$ cat src/rtl/bru_pkg.sv
// Shared types and sizing helpers for the branch resolution unit.
// The in-flight entry layout is fixed by BRU_PC_W; the top's PC_W must match it.
package bru_pkg;

    localparam int BRU_PC_W  = 10;
    localparam int BRU_DEPTH = 8;
    localparam int BRU_OCC_W = $clog2(BRU_DEPTH) + 1;

    typedef enum logic {
        RUN   = 1'b0,
        FLUSH = 1'b1
    } bru_state_e;

    typedef struct packed {
        logic [BRU_PC_W-1:0] pc;
        logic                pred;
    } inflight_t;

    // One extra bit so a completely full queue is representable.
    function automatic int occ_width(input int depth);
        return $clog2(depth) + 1;
    endfunction

endpackage

$ cat src/rtl/bru_inflight_fifo.sv
// In-order queue of issued-but-unresolved branches with a single-cycle clear.
// Head entry is read combinationally so a resolve can compare in its own cycle.
module bru_inflight_fifo
    import bru_pkg::*;
#(
    parameter int DEPTH = 8,
    parameter int OCC_W = occ_width(DEPTH)
) (
    input  logic             clk,
    input  logic             srst,
    input  logic             clear,
    input  logic             push,
    input  inflight_t        push_data,
    input  logic             pop,
    output inflight_t        head_data,
    output logic             full,
    output logic             empty,
    output logic [OCC_W-1:0] count
);

    localparam int PTR_W = $clog2(DEPTH);

    inflight_t mem [0:DEPTH-1];

    logic [PTR_W-1:0] wr_ptr_q, wr_ptr_d;
    logic [PTR_W-1:0] rd_ptr_q, rd_ptr_d;
    logic [OCC_W-1:0] count_q, count_d;

    // Clear wins over any concurrent push/pop: the whole queue is wrong-path.
    always_comb begin
        wr_ptr_d = wr_ptr_q;
        rd_ptr_d = rd_ptr_q;
        count_d  = count_q;
        if (clear) begin
            wr_ptr_d = '0;
            rd_ptr_d = '0;
            count_d  = '0;
        end else begin
            if (push) wr_ptr_d = wr_ptr_q + PTR_W'(1);
            if (pop)  rd_ptr_d = rd_ptr_q + PTR_W'(1);
            case ({push, pop})
                2'b10:   count_d = count_q + OCC_W'(1);
                2'b01:   count_d = count_q - OCC_W'(1);
                default: count_d = count_q;
            endcase
        end
    end

    always_ff @(posedge clk) begin
        if (srst) begin
            wr_ptr_q <= '0;
            rd_ptr_q <= '0;
            count_q  <= '0;
        end else begin
            wr_ptr_q <= wr_ptr_d;
            rd_ptr_q <= rd_ptr_d;
            count_q  <= count_d;
        end
    end

    always_ff @(posedge clk) begin
        if (push && !clear) begin
            mem[wr_ptr_q] <= push_data;
        end
    end

    assign head_data = mem[rd_ptr_q];
    assign full      = (count_q == OCC_W'(DEPTH));
    assign empty     = (count_q == '0);
    assign count     = count_q;

endmodule

$ cat src/rtl/branch_resolution_unit.sv
// Pairs issued branch predictions with resolved outcomes, trains the predictor,
// flags mispredicts and holds off the front end for a fixed redirect penalty.
module branch_resolution_unit
    import bru_pkg::*;
#(
    parameter int PC_W    = BRU_PC_W,
    parameter int DEPTH   = 8,
    parameter int PENALTY = 3,
    parameter int CNT_W   = 16
) (
    input  logic                     clock,
    input  logic                     reset,
    input  logic                     issue_valid,
    input  logic [PC_W-1:0]          issue_pc,
    input  logic                     issue_pred,
    output logic                     issue_ready,
    input  logic                     resolve_valid,
    input  logic                     resolve_taken,
    output logic                     resolve_ready,
    output logic                     update_valid,
    output logic [PC_W-1:0]          update_pc,
    output logic                     update_taken,
    output logic                     mispredict,
    output logic                     flushing,
    output logic [$clog2(DEPTH):0]   occupancy,
    output logic [CNT_W-1:0]         correct_count,
    output logic [CNT_W-1:0]         mispredict_count
);

    localparam int OCC_W = occ_width(DEPTH);
    localparam int PEN_W = (PENALTY > 1) ? $clog2(PENALTY) : 1;

    bru_state_e       state_q, state_d;
    logic [PEN_W-1:0] pen_cnt_q, pen_cnt_d;

    logic             update_valid_q, update_valid_d;
    logic [PC_W-1:0]  update_pc_q, update_pc_d;
    logic             update_taken_q, update_taken_d;
    logic             mispredict_q, mispredict_d;
    logic [CNT_W-1:0] correct_count_q, correct_count_d;
    logic [CNT_W-1:0] mispredict_count_q, mispredict_count_d;

    inflight_t        head;
    inflight_t        push_entry;
    logic             fifo_full, fifo_empty;
    logic [OCC_W-1:0] fifo_count;

    logic issue_fire, resolve_fire, mispred_now;

    // Readies are held low while reset is asserted so every output reads 0.
    assign issue_ready   = !reset && (state_q == RUN) && !fifo_full;
    assign resolve_ready = !reset && (state_q == RUN) && !fifo_empty;

    assign issue_fire   = issue_valid && issue_ready;
    assign resolve_fire = resolve_valid && resolve_ready;
    assign mispred_now  = resolve_fire && (head.pred != resolve_taken);

    assign push_entry.pc   = issue_pc;
    assign push_entry.pred = issue_pred;

    // A mispredict clears the queue, which also drops a same-cycle issue.
    bru_inflight_fifo #(
        .DEPTH (DEPTH),
        .OCC_W (OCC_W)
    ) u_fifo (
        .clk       (clock),
        .srst      (reset),
        .clear     (mispred_now),
        .push      (issue_fire && !mispred_now),
        .push_data (push_entry),
        .pop       (resolve_fire && !mispred_now),
        .head_data (head),
        .full      (fifo_full),
        .empty     (fifo_empty),
        .count     (fifo_count)
    );

    always_comb begin
        state_d            = state_q;
        pen_cnt_d          = pen_cnt_q;
        update_valid_d     = resolve_fire;
        update_pc_d        = update_pc_q;
        update_taken_d     = update_taken_q;
        mispredict_d       = mispred_now;
        correct_count_d    = correct_count_q;
        mispredict_count_d = mispredict_count_q;

        case (state_q)
            RUN: begin
                if (mispred_now) begin
                    state_d   = FLUSH;
                    pen_cnt_d = '0;
                end
            end
            FLUSH: begin
                if (pen_cnt_q == PEN_W'(PENALTY - 1)) begin
                    state_d   = RUN;
                    pen_cnt_d = '0;
                end else begin
                    pen_cnt_d = pen_cnt_q + PEN_W'(1);
                end
            end
            default: begin
                state_d   = RUN;
                pen_cnt_d = '0;
            end
        endcase

        if (resolve_fire) begin
            update_pc_d    = head.pc;
            update_taken_d = resolve_taken;
            if (mispred_now) begin
                if (mispredict_count_q != {CNT_W{1'b1}})
                    mispredict_count_d = mispredict_count_q + CNT_W'(1);
            end else begin
                if (correct_count_q != {CNT_W{1'b1}})
                    correct_count_d = correct_count_q + CNT_W'(1);
            end
        end
    end

    always_ff @(posedge clock) begin
        if (reset) begin
            state_q            <= RUN;
            pen_cnt_q          <= '0;
            update_valid_q     <= 1'b0;
            update_pc_q        <= '0;
            update_taken_q     <= 1'b0;
            mispredict_q       <= 1'b0;
            correct_count_q    <= '0;
            mispredict_count_q <= '0;
        end else begin
            state_q            <= state_d;
            pen_cnt_q          <= pen_cnt_d;
            update_valid_q     <= update_valid_d;
            update_pc_q        <= update_pc_d;
            update_taken_q     <= update_taken_d;
            mispredict_q       <= mispredict_d;
            correct_count_q    <= correct_count_d;
            mispredict_count_q <= mispredict_count_d;
        end
    end

    assign update_valid     = update_valid_q;
    assign update_pc        = update_pc_q;
    assign update_taken     = update_taken_q;
    assign mispredict       = mispredict_q;
    assign flushing         = (state_q == FLUSH);
    assign occupancy        = fifo_count;
    assign correct_count    = correct_count_q;
    assign mispredict_count = mispredict_count_q;

endmodule

$ cat config.mk
export PLATFORM = asap7
export DESIGN_NAME = branch_resolution_unit
export DESIGN_NICKNAME = d
export VERILOG_FILES = /design/src/rtl/bru_pkg.sv /design/src/rtl/bru_inflight_fifo.sv /design/src/rtl/branch_resolution_unit.sv
export SDC_FILE = /design/constraint.sdc
export NUM_CORES = 1
export LEC_CHECK = 0
export BUFFER_PORTS_ARGS = -buffer_cell BUFx2_ASAP7_75t_R
export CAP_MARGIN = 30
export CELL_PAD_IN_SITES_DETAIL_PLACEMENT = 1
export CELL_PAD_IN_SITES_GLOBAL_PLACEMENT = 1
export CORE_UTILIZATION = 47
export CORNER = TC
export DETAILED_ROUTE_END_ITERATION = 8
export PLACE_DENSITY_LB_ADDON = 0.1
export REMOVE_ABC_BUFFERS = 1
export SLEW_MARGIN = 20
export SYNTH_ARGS = -nofsm -noshare
export SYNTH_HDL_FRONTEND = slang
export SYNTH_SLANG_ARGS = --single-unit
$ cat constraint.sdc
# times in ps, capacitances in fF
create_clock -name clock -period 443 [get_ports clock]
set_input_delay 66.45 -clock clock [delete_from_list [all_inputs] [get_ports clock]]
set_output_delay 66.45 -clock clock [all_outputs]
set_load 10 [all_outputs]
==> impl_metrics.csv, run 1 <==
group,metric,value,unit
synthesis,synth_seq_cells,149,
floorplanning,ioPinCount,68,
placement,placed_cells,994,
detailed_routing,viasPerCell,7.421,
cells_and_area,postLayoutCellArea,115.1,um2
detailed_routing,wire_per_inst,2.338,um
global_route,grt_first_pass_wirelength,3.722,mm
synthesis,netlist_area,104.0,um2
cts,postCtsSetupRepairBufs,0,
setup_path,cp.arrival,492,ps
synthesis,synth-simple-area-share,22.81,%
global_route,grt_max_degree,49,
cts,cts_tree,"done",
floorplanning,initial_core_util,48.19,%
cts,root_buffer,"BUFx4",
placement,io_buffers,67,
synthesis,post-synth-top-area-cell,"DFFHQNx1",
sta,max_freq,2408,MHz
synthesis,synthAdderAreaFrac,0.1964,%
cells_and_area,antenna_cells,0,
power,power_density,11110,nW/um2
synthesis,seq_area_frac_synth,41.80,%
cells_and_area,instances_no_fill,1024,
synthesis,synth_most_common_cell,"INVx1",
sta,hold_viol_final,0,
cells_and_area,drive_gt1_share,30.02,%
power,leakagePower,0.1133,uW
sta,period_share,93.76,%
floorplanning,core_area,215.7,um2
global_route,grt_pass1_vias,7438,
synthesis,synth_compound_area_share,23.34,%
placement,hpwlAfterDp,1.656,mm
synthesis,synth_warnings,1,
placement,dpl_cell_area,108.8,um2
placement,gp_routability_congestion,0.5528,
setup_path,endpoint_kind,"flop",
sta,worst_pin_slew,155.1,ps
cts,post_cts_resized,0,
floorplanning,die_y,16.87,um
synthesis,async_reset_ff_share,0,%
sta,slew_headroom,51.54,%
synthesis,synth_comb_area_leader,"compound AO/OA/AOI/OAI gates",
cts,hold_buffers,0,
setup_path,required,520,ps
synthesis,synthFlopType,"DFFHQNx1",
detailed_routing,routed_wl,2.394,mm
synthesis,yosysUniqueCellTypes,33,
detailed_routing,first_iter_violations,162,
detailed_routing,ant_nets,0,
cells_and_area,fillCellCount,1509,
cells_and_area,syn2layout_area_growth,10.67,%
setup_path,cp-start-kind,"flop",
global_route,grt_overflow,0,
detailed_routing,route.vias.total,7599,
floorplanning,dieArea,284.7,um2
power,vdd_drop_max,3744,uV
global_route,globalRouteTotalUtil,10.20,%
cells_and_area,finalNetCount,922,
hold_path,min_path_type,"input port to flop",
cts,cts_made_buffers,17,
cts,h-tree-depth,4,
setup_path,cp_max_fo,32,
sta,maxSlewViolCount,0,
detailed_routing,drc,0,
cts,clk_latency,84,ps
sta,min_period,415.3,ps
sta,grt_setup_unrepaired,"false",
status,status,"complete, no violations",
synthesis,synthXorXnorAreaFrac,0.7714,%
floorplanning,die_w,16.87,um
synthesis,avgSynthCellArea,0.1212,um2
synthesis,synthTopCellsByCount,"INVx1 (153), DFFHQNx1 (149), OR3x1 (77), AO21x1 (74), OA211x2 (71)",
cts,clk_pin_slew,16,ps
synthesis,synth_area_leaders,"DFFHQNx1 (42%), OA211x2 (8.0%), OR3x1 (6.5%)",
synthesis,synth_top_area_share,41.80,%
job,max_cap_viol_count,0,
detailed_routing,drt_pass1_iterations,4,
setup_path,path_class,"flop to flop",
cts,clock-sinks,149,
sta,finalSetupViolations,0,
floorplanning,num_rows,54,
synthesis,synthCells,858,
sta,clock_skew,5.216,ps
cts,cts_max_path_buffers,2,
==> logic make-up after synthesis <==
group | after synthesis
xor gates and xnor gates | 5
adders and majority gates | 1
buffers and inverters | 211
AOI/OAI and AO/OA | 231
DFF | 149
and+or+nand+nor | 261
==> layer usage <==
metal | track usage, % | wire length [um] | up-vias
M1 | - | - | 2979
M2 | 22.35 | 941 | 4252
M3 | 22.46 | 1258 | 318
M4 | 2.139 | 146 | 50
M5 | 2.272 | 48 | 0
M6 | 0 | 0 | 0
M7 | 0 | 0 | -
==> worst max-delay path: stages (launching register included) <==
cell      delay, ps
DFFHQNx1         78
INVx1            26
OA211x2          46
OR3x2            48
AND4x1           27
OR4x1            61
BUFx3            53
OR3x1            39
OA21x2           19
==> registers in the layout, summed over array words and instances, names as in the netlist, named ones only <==
name,count
correct_count,16
flushing,1
mispredict,1
mispredict_count,16
pen_cnt_q,2
u_fifo.count,4
u_fifo.mem,88
u_fifo.rd_ptr_q,3
u_fifo.wr_ptr_q,3
update_pc,10
update_taken,1
update_valid,1
==> placed cells by master (no fill, tap or decap), types with 2 or more instances in the layout <==
cell,count
BUFx10,19
AND2x2,13
AO21x1,74
BUFx2,69
NOR3x1,3
OA21x2,55
AND3x1,62
OR4x1,10
INVx1,153
INVx3,2
AND4x1,5
OR5x1,6
OR3x2,3
DFFHQNx1,148
BUFx3,18
OR2x2,8
BUFx24,4
BUFx4f,2
AOI21x1,13
XNOR2x2,4
OAI21x1,11
OA211x2,71
AOI211x1,3
NAND2x1,58
OR3x1,77
NOR2x1,11
AND5x1,3
==> cell type report <==
type                       instances  area [um2]  area share, %
timing repair buffer              85       6.459          5.614
multi-input combinational        498       48.97          42.57
inverter                         154       6.751          5.867
sequential                       149       43.46          37.78
tap                              108       3.149          2.737
clock inverter                     2      0.1458         0.1267
clock buffer                      28       6.109          5.310
==> where the power goes <==
group / internal [uW] / total, uW / switching (uW) / leakage (uW)
clock: 290 / 445 / 155 / 0.00938
combinational: 131 / 298 / 167 / 0.0708
sequential: 503 / 535 / 31.9 / 0.0331
==> worst paths after layout <==
kind              slack (ps)         startpoint  cells after the start              endpoint
setup / recovery          28               flop                      8      u_fifo.mem[4][5]
hold / removal            24              reset                      3  mispredict_count[15]
setup reg to reg          28               flop                      8      u_fifo.mem[4][5]
hold reg to reg           57  correct_count[12]                      1     correct_count[12]
==> per-stage QoR <==
step / setup WS, ps / total power (uW) / setup TNS (ps) / hold slack [ps] / utilization (%)
3_3_place_gp: 46.28 / 841.0 / 0 / 55.92 / 50.43
4_1_cts: 35.26 / 1282 / 0 / 23.83 / 53.33
3_5_place_dp: 41.80 / 846.0 / 0 / 56.85 / 50.43
5_1_grt: 20.92 / 1308 / 0 / 22.98 / 53.33
2_1_floorplan: -272.2 / 794.0 / -29716 / 53.65 / -
6_report: 27.65 / 1278 / 0 / 23.67 / 53.33
Note: power is estimated with default switching activity, not from simulation.
==> inputs of run 2 (changes only) <==
--- a/config.mk
+++ b/config.mk
@@ -14,5 +14,4 @@
 export DETAILED_ROUTE_END_ITERATION = 8
 export PLACE_DENSITY_LB_ADDON = 0.1
-export REMOVE_ABC_BUFFERS = 1
 export SLEW_MARGIN = 20
 export SYNTH_ARGS = -nofsm -noshare
==> constraint.sdc (replaced) <==
# times in ps, capacitances in fF
create_clock -name clock -period 443 [get_ports clock]
set_input_delay 22.15 -clock clock [delete_from_list [all_inputs] [get_ports clock]]
set_output_delay 22.15 -clock clock [all_outputs]
set_load 10 [all_outputs]
==> impl_metrics.csv, run 2 (synthesis results as in run 1) <==
group,metric,value,unit
setup_path,crit_chain,"AND4x1, OR4x1, OR2x2, OR3x1, AND4x1, BUFx6f, NAND2x1, AO21x1",
setup_path,cp_max_fo,48,
cells_and_area,finalNetCount,949,
detailed_routing,first_iter_violations,172,
floorplanning,core_area,215.7,um2
placement,io_buffers,67,
hold_path,min_path_type,"input port to flop",
job,max_cap_viol_count,0,
global_route,grt_pass1_vias,7412,
floorplanning,initial_core_util,48.19,%
power,power_density,10640,nW/um2
sta,fin_tns_setup,0,ps
synthesis,syn_nets,875,
cts,h-tree-depth,4,
floorplanning,ioPinCount,68,
detailed_routing,ant_nets,0,
cts,cts_max_path_buffers,2,
setup_path,cp_common_cell,"AND4x1",
sta,period_share,95.31,%
cts,cts_made_buffers,17,
setup_path,cp_slowest_cell,"DFFHQNx1",
sta,hold_viol_final,0,
sta,min_period,422.2,ps
sta,maxSlewViolCount,0,
sta,slew_headroom,58.89,%
detailed_routing,drc,0,
detailed_routing,drt_pass1_iterations,3,
setup_path,crit_path_max_incr_delay,67,ps
detailed_routing,wire_per_inst,2.174,um
detailed_routing,routed_wl,2.289,mm
detailed_routing,route.vias.total,7526,
cells_and_area,antenna_cells,0,
cts,cts_tree,"done",
floorplanning,die_y,16.87,um
global_route,grt_overflow,0,
placement,gp_routability_congestion,0.5641,
cells_and_area,final_cell_mix,"INVx1 (153), DFFHQNx1 (148), BUFx2 (100), OR3x1 (77), AO21x1 (74)",
placement,pre_cts_ws,27.81,ps
global_route,grt_max_degree,49,
sta,grt_setup_unrepaired,"false",
power,vdd_drop_max,2696,uV
cts,root_buffer,"BUFx4",
placement,hpwlAfterDp,1.660,mm
cells_and_area,drive_gt1_share,32.17,%
cts,clock-sinks,149,
cells_and_area,syn2layout_area_growth,12.39,%
cts,clk_pin_slew,16,ps
detailed_routing,wl_m4,171,um
cells_and_area,largest_register,"u_fifo.mem",
status,status,"complete, no violations",
sta,clock_skew,6.518,ps
floorplanning,dieArea,284.7,um2
detailed_routing,viasPerCell,7.147,
cells_and_area,layout.cells.most_common,"INVx1",
sta,max_freq,2368,MHz
detailed_routing,m3WireLength,1.151,mm
setup_path,path_class,"flop to flop",
setup_path,endpoint_kind,"flop",
floorplanning,die_w,16.87,um
setup_path,cp.arrival,492,ps
cells_and_area,largest_register_ff_count,88,
sta,worst_pin_slew,131.5,ps
cts,clk_latency,85,ps
power,leakagePower,0.1153,uW
setup_path,cp_top_family,"simple AND/OR/NAND/NOR gates",
sta,setup_slack,20.76,ps
floorplanning,num_rows,54,
sta,finalSetupViolations,0,
setup_path,cp-start-kind,"flop",
cts,post_cts_resized,0,
detailed_routing,m2Wirelength,927,um
global_route,globalRouteTotalUtil,9.929,%
setup_path,path_buf_inv,1,
global_route,grt_first_pass_wirelength,3.657,mm
setup_path,required,513,ps
==> run 2: path summary, 6_finish.rpt <==
path | endpoint | cells after the start | startpoint | slack (ps)
worst max-delay path | u_fifo.mem[0][2] | 8 | u_fifo.count[1] | 21
worst min-delay path | u_fifo.mem[1][2] | 4 | issue_pc[1] | 3
worst min register to register | correct_count[12] | 1 | correct_count[12] | 56
worst max register to register | u_fifo.mem[0][2] | 8 | u_fifo.count[1] | 21
==> run 2: power by group <==
part,internal (uW),switching (uW),leakage [uW],total [uW]
registers,503,32.8,0.0331,536
logic,135,169,0.0740,304
clock network,240,162,0.00821,403
==> run 2: metal layers <==
layer | global-route usage [%] | vias to the layer above | part of all wire, %
M5 | 2.129 | 0 | 1.7
M3 | 21.23 | 309 | 50
M1 | - | 3035 | -
M2 | 22.48 | 4138 | 40
M4 | 2.249 | 44 | 7.5
M6 | 0 | 0 | 0
M7 | 0 | - | 0
==> run 2: cell type report <==
class,count,area [um2]
Clock inverter,7,0.6561
Clock buffer,25,4.986
Multi-Input combinational cell,498,48.97
Inverter,154,6.751
Timing Repair Buffer,112,8.850
Sequential cell,149,43.46
Fill cell,1583,98.90
Tap cell,108,3.149
==> run 2: timing repair <==
item / CTS / global route
setup buffers: 0 / 0
endpoints found under the hold margin: 100 / 10
hold buffers: 25 / 5
==> run 2: worst reg2reg max path, stage delays in order (launching register included) <==
cell	delay [ps]
DFFHQNx1	67
AND4x1	27
OR4x1	62
OR2x2	39
OR3x1	44
AND4x1	31
BUFx6f	34
NAND2x1	73
AO21x1	32
==> run 2: metrics by stage <==
| step | util [%] | power [uW] | hold WS, ps | std cells | instance area [um2] |
|---|---|---|---|---|---|
| 2_1_floorplan | - | 802.1 | 40.67 | 858 | 104.0 |
| 3_3_place_gp | 50.26 | 842.4 | 55.75 | 989 | 108.4 |
| 3_5_place_dp | 50.53 | 849.4 | 56.80 | 991 | 109.0 |
| 4_1_cts | 53.99 | 1247 | 0.1456 | 1048 | 116.5 |
| 5_1_grt | 54.16 | 1277 | 0.3557 | 1053 | 116.8 |
| 6_report | 54.16 | 1243 | 2.624 | 1053 | 116.8 |
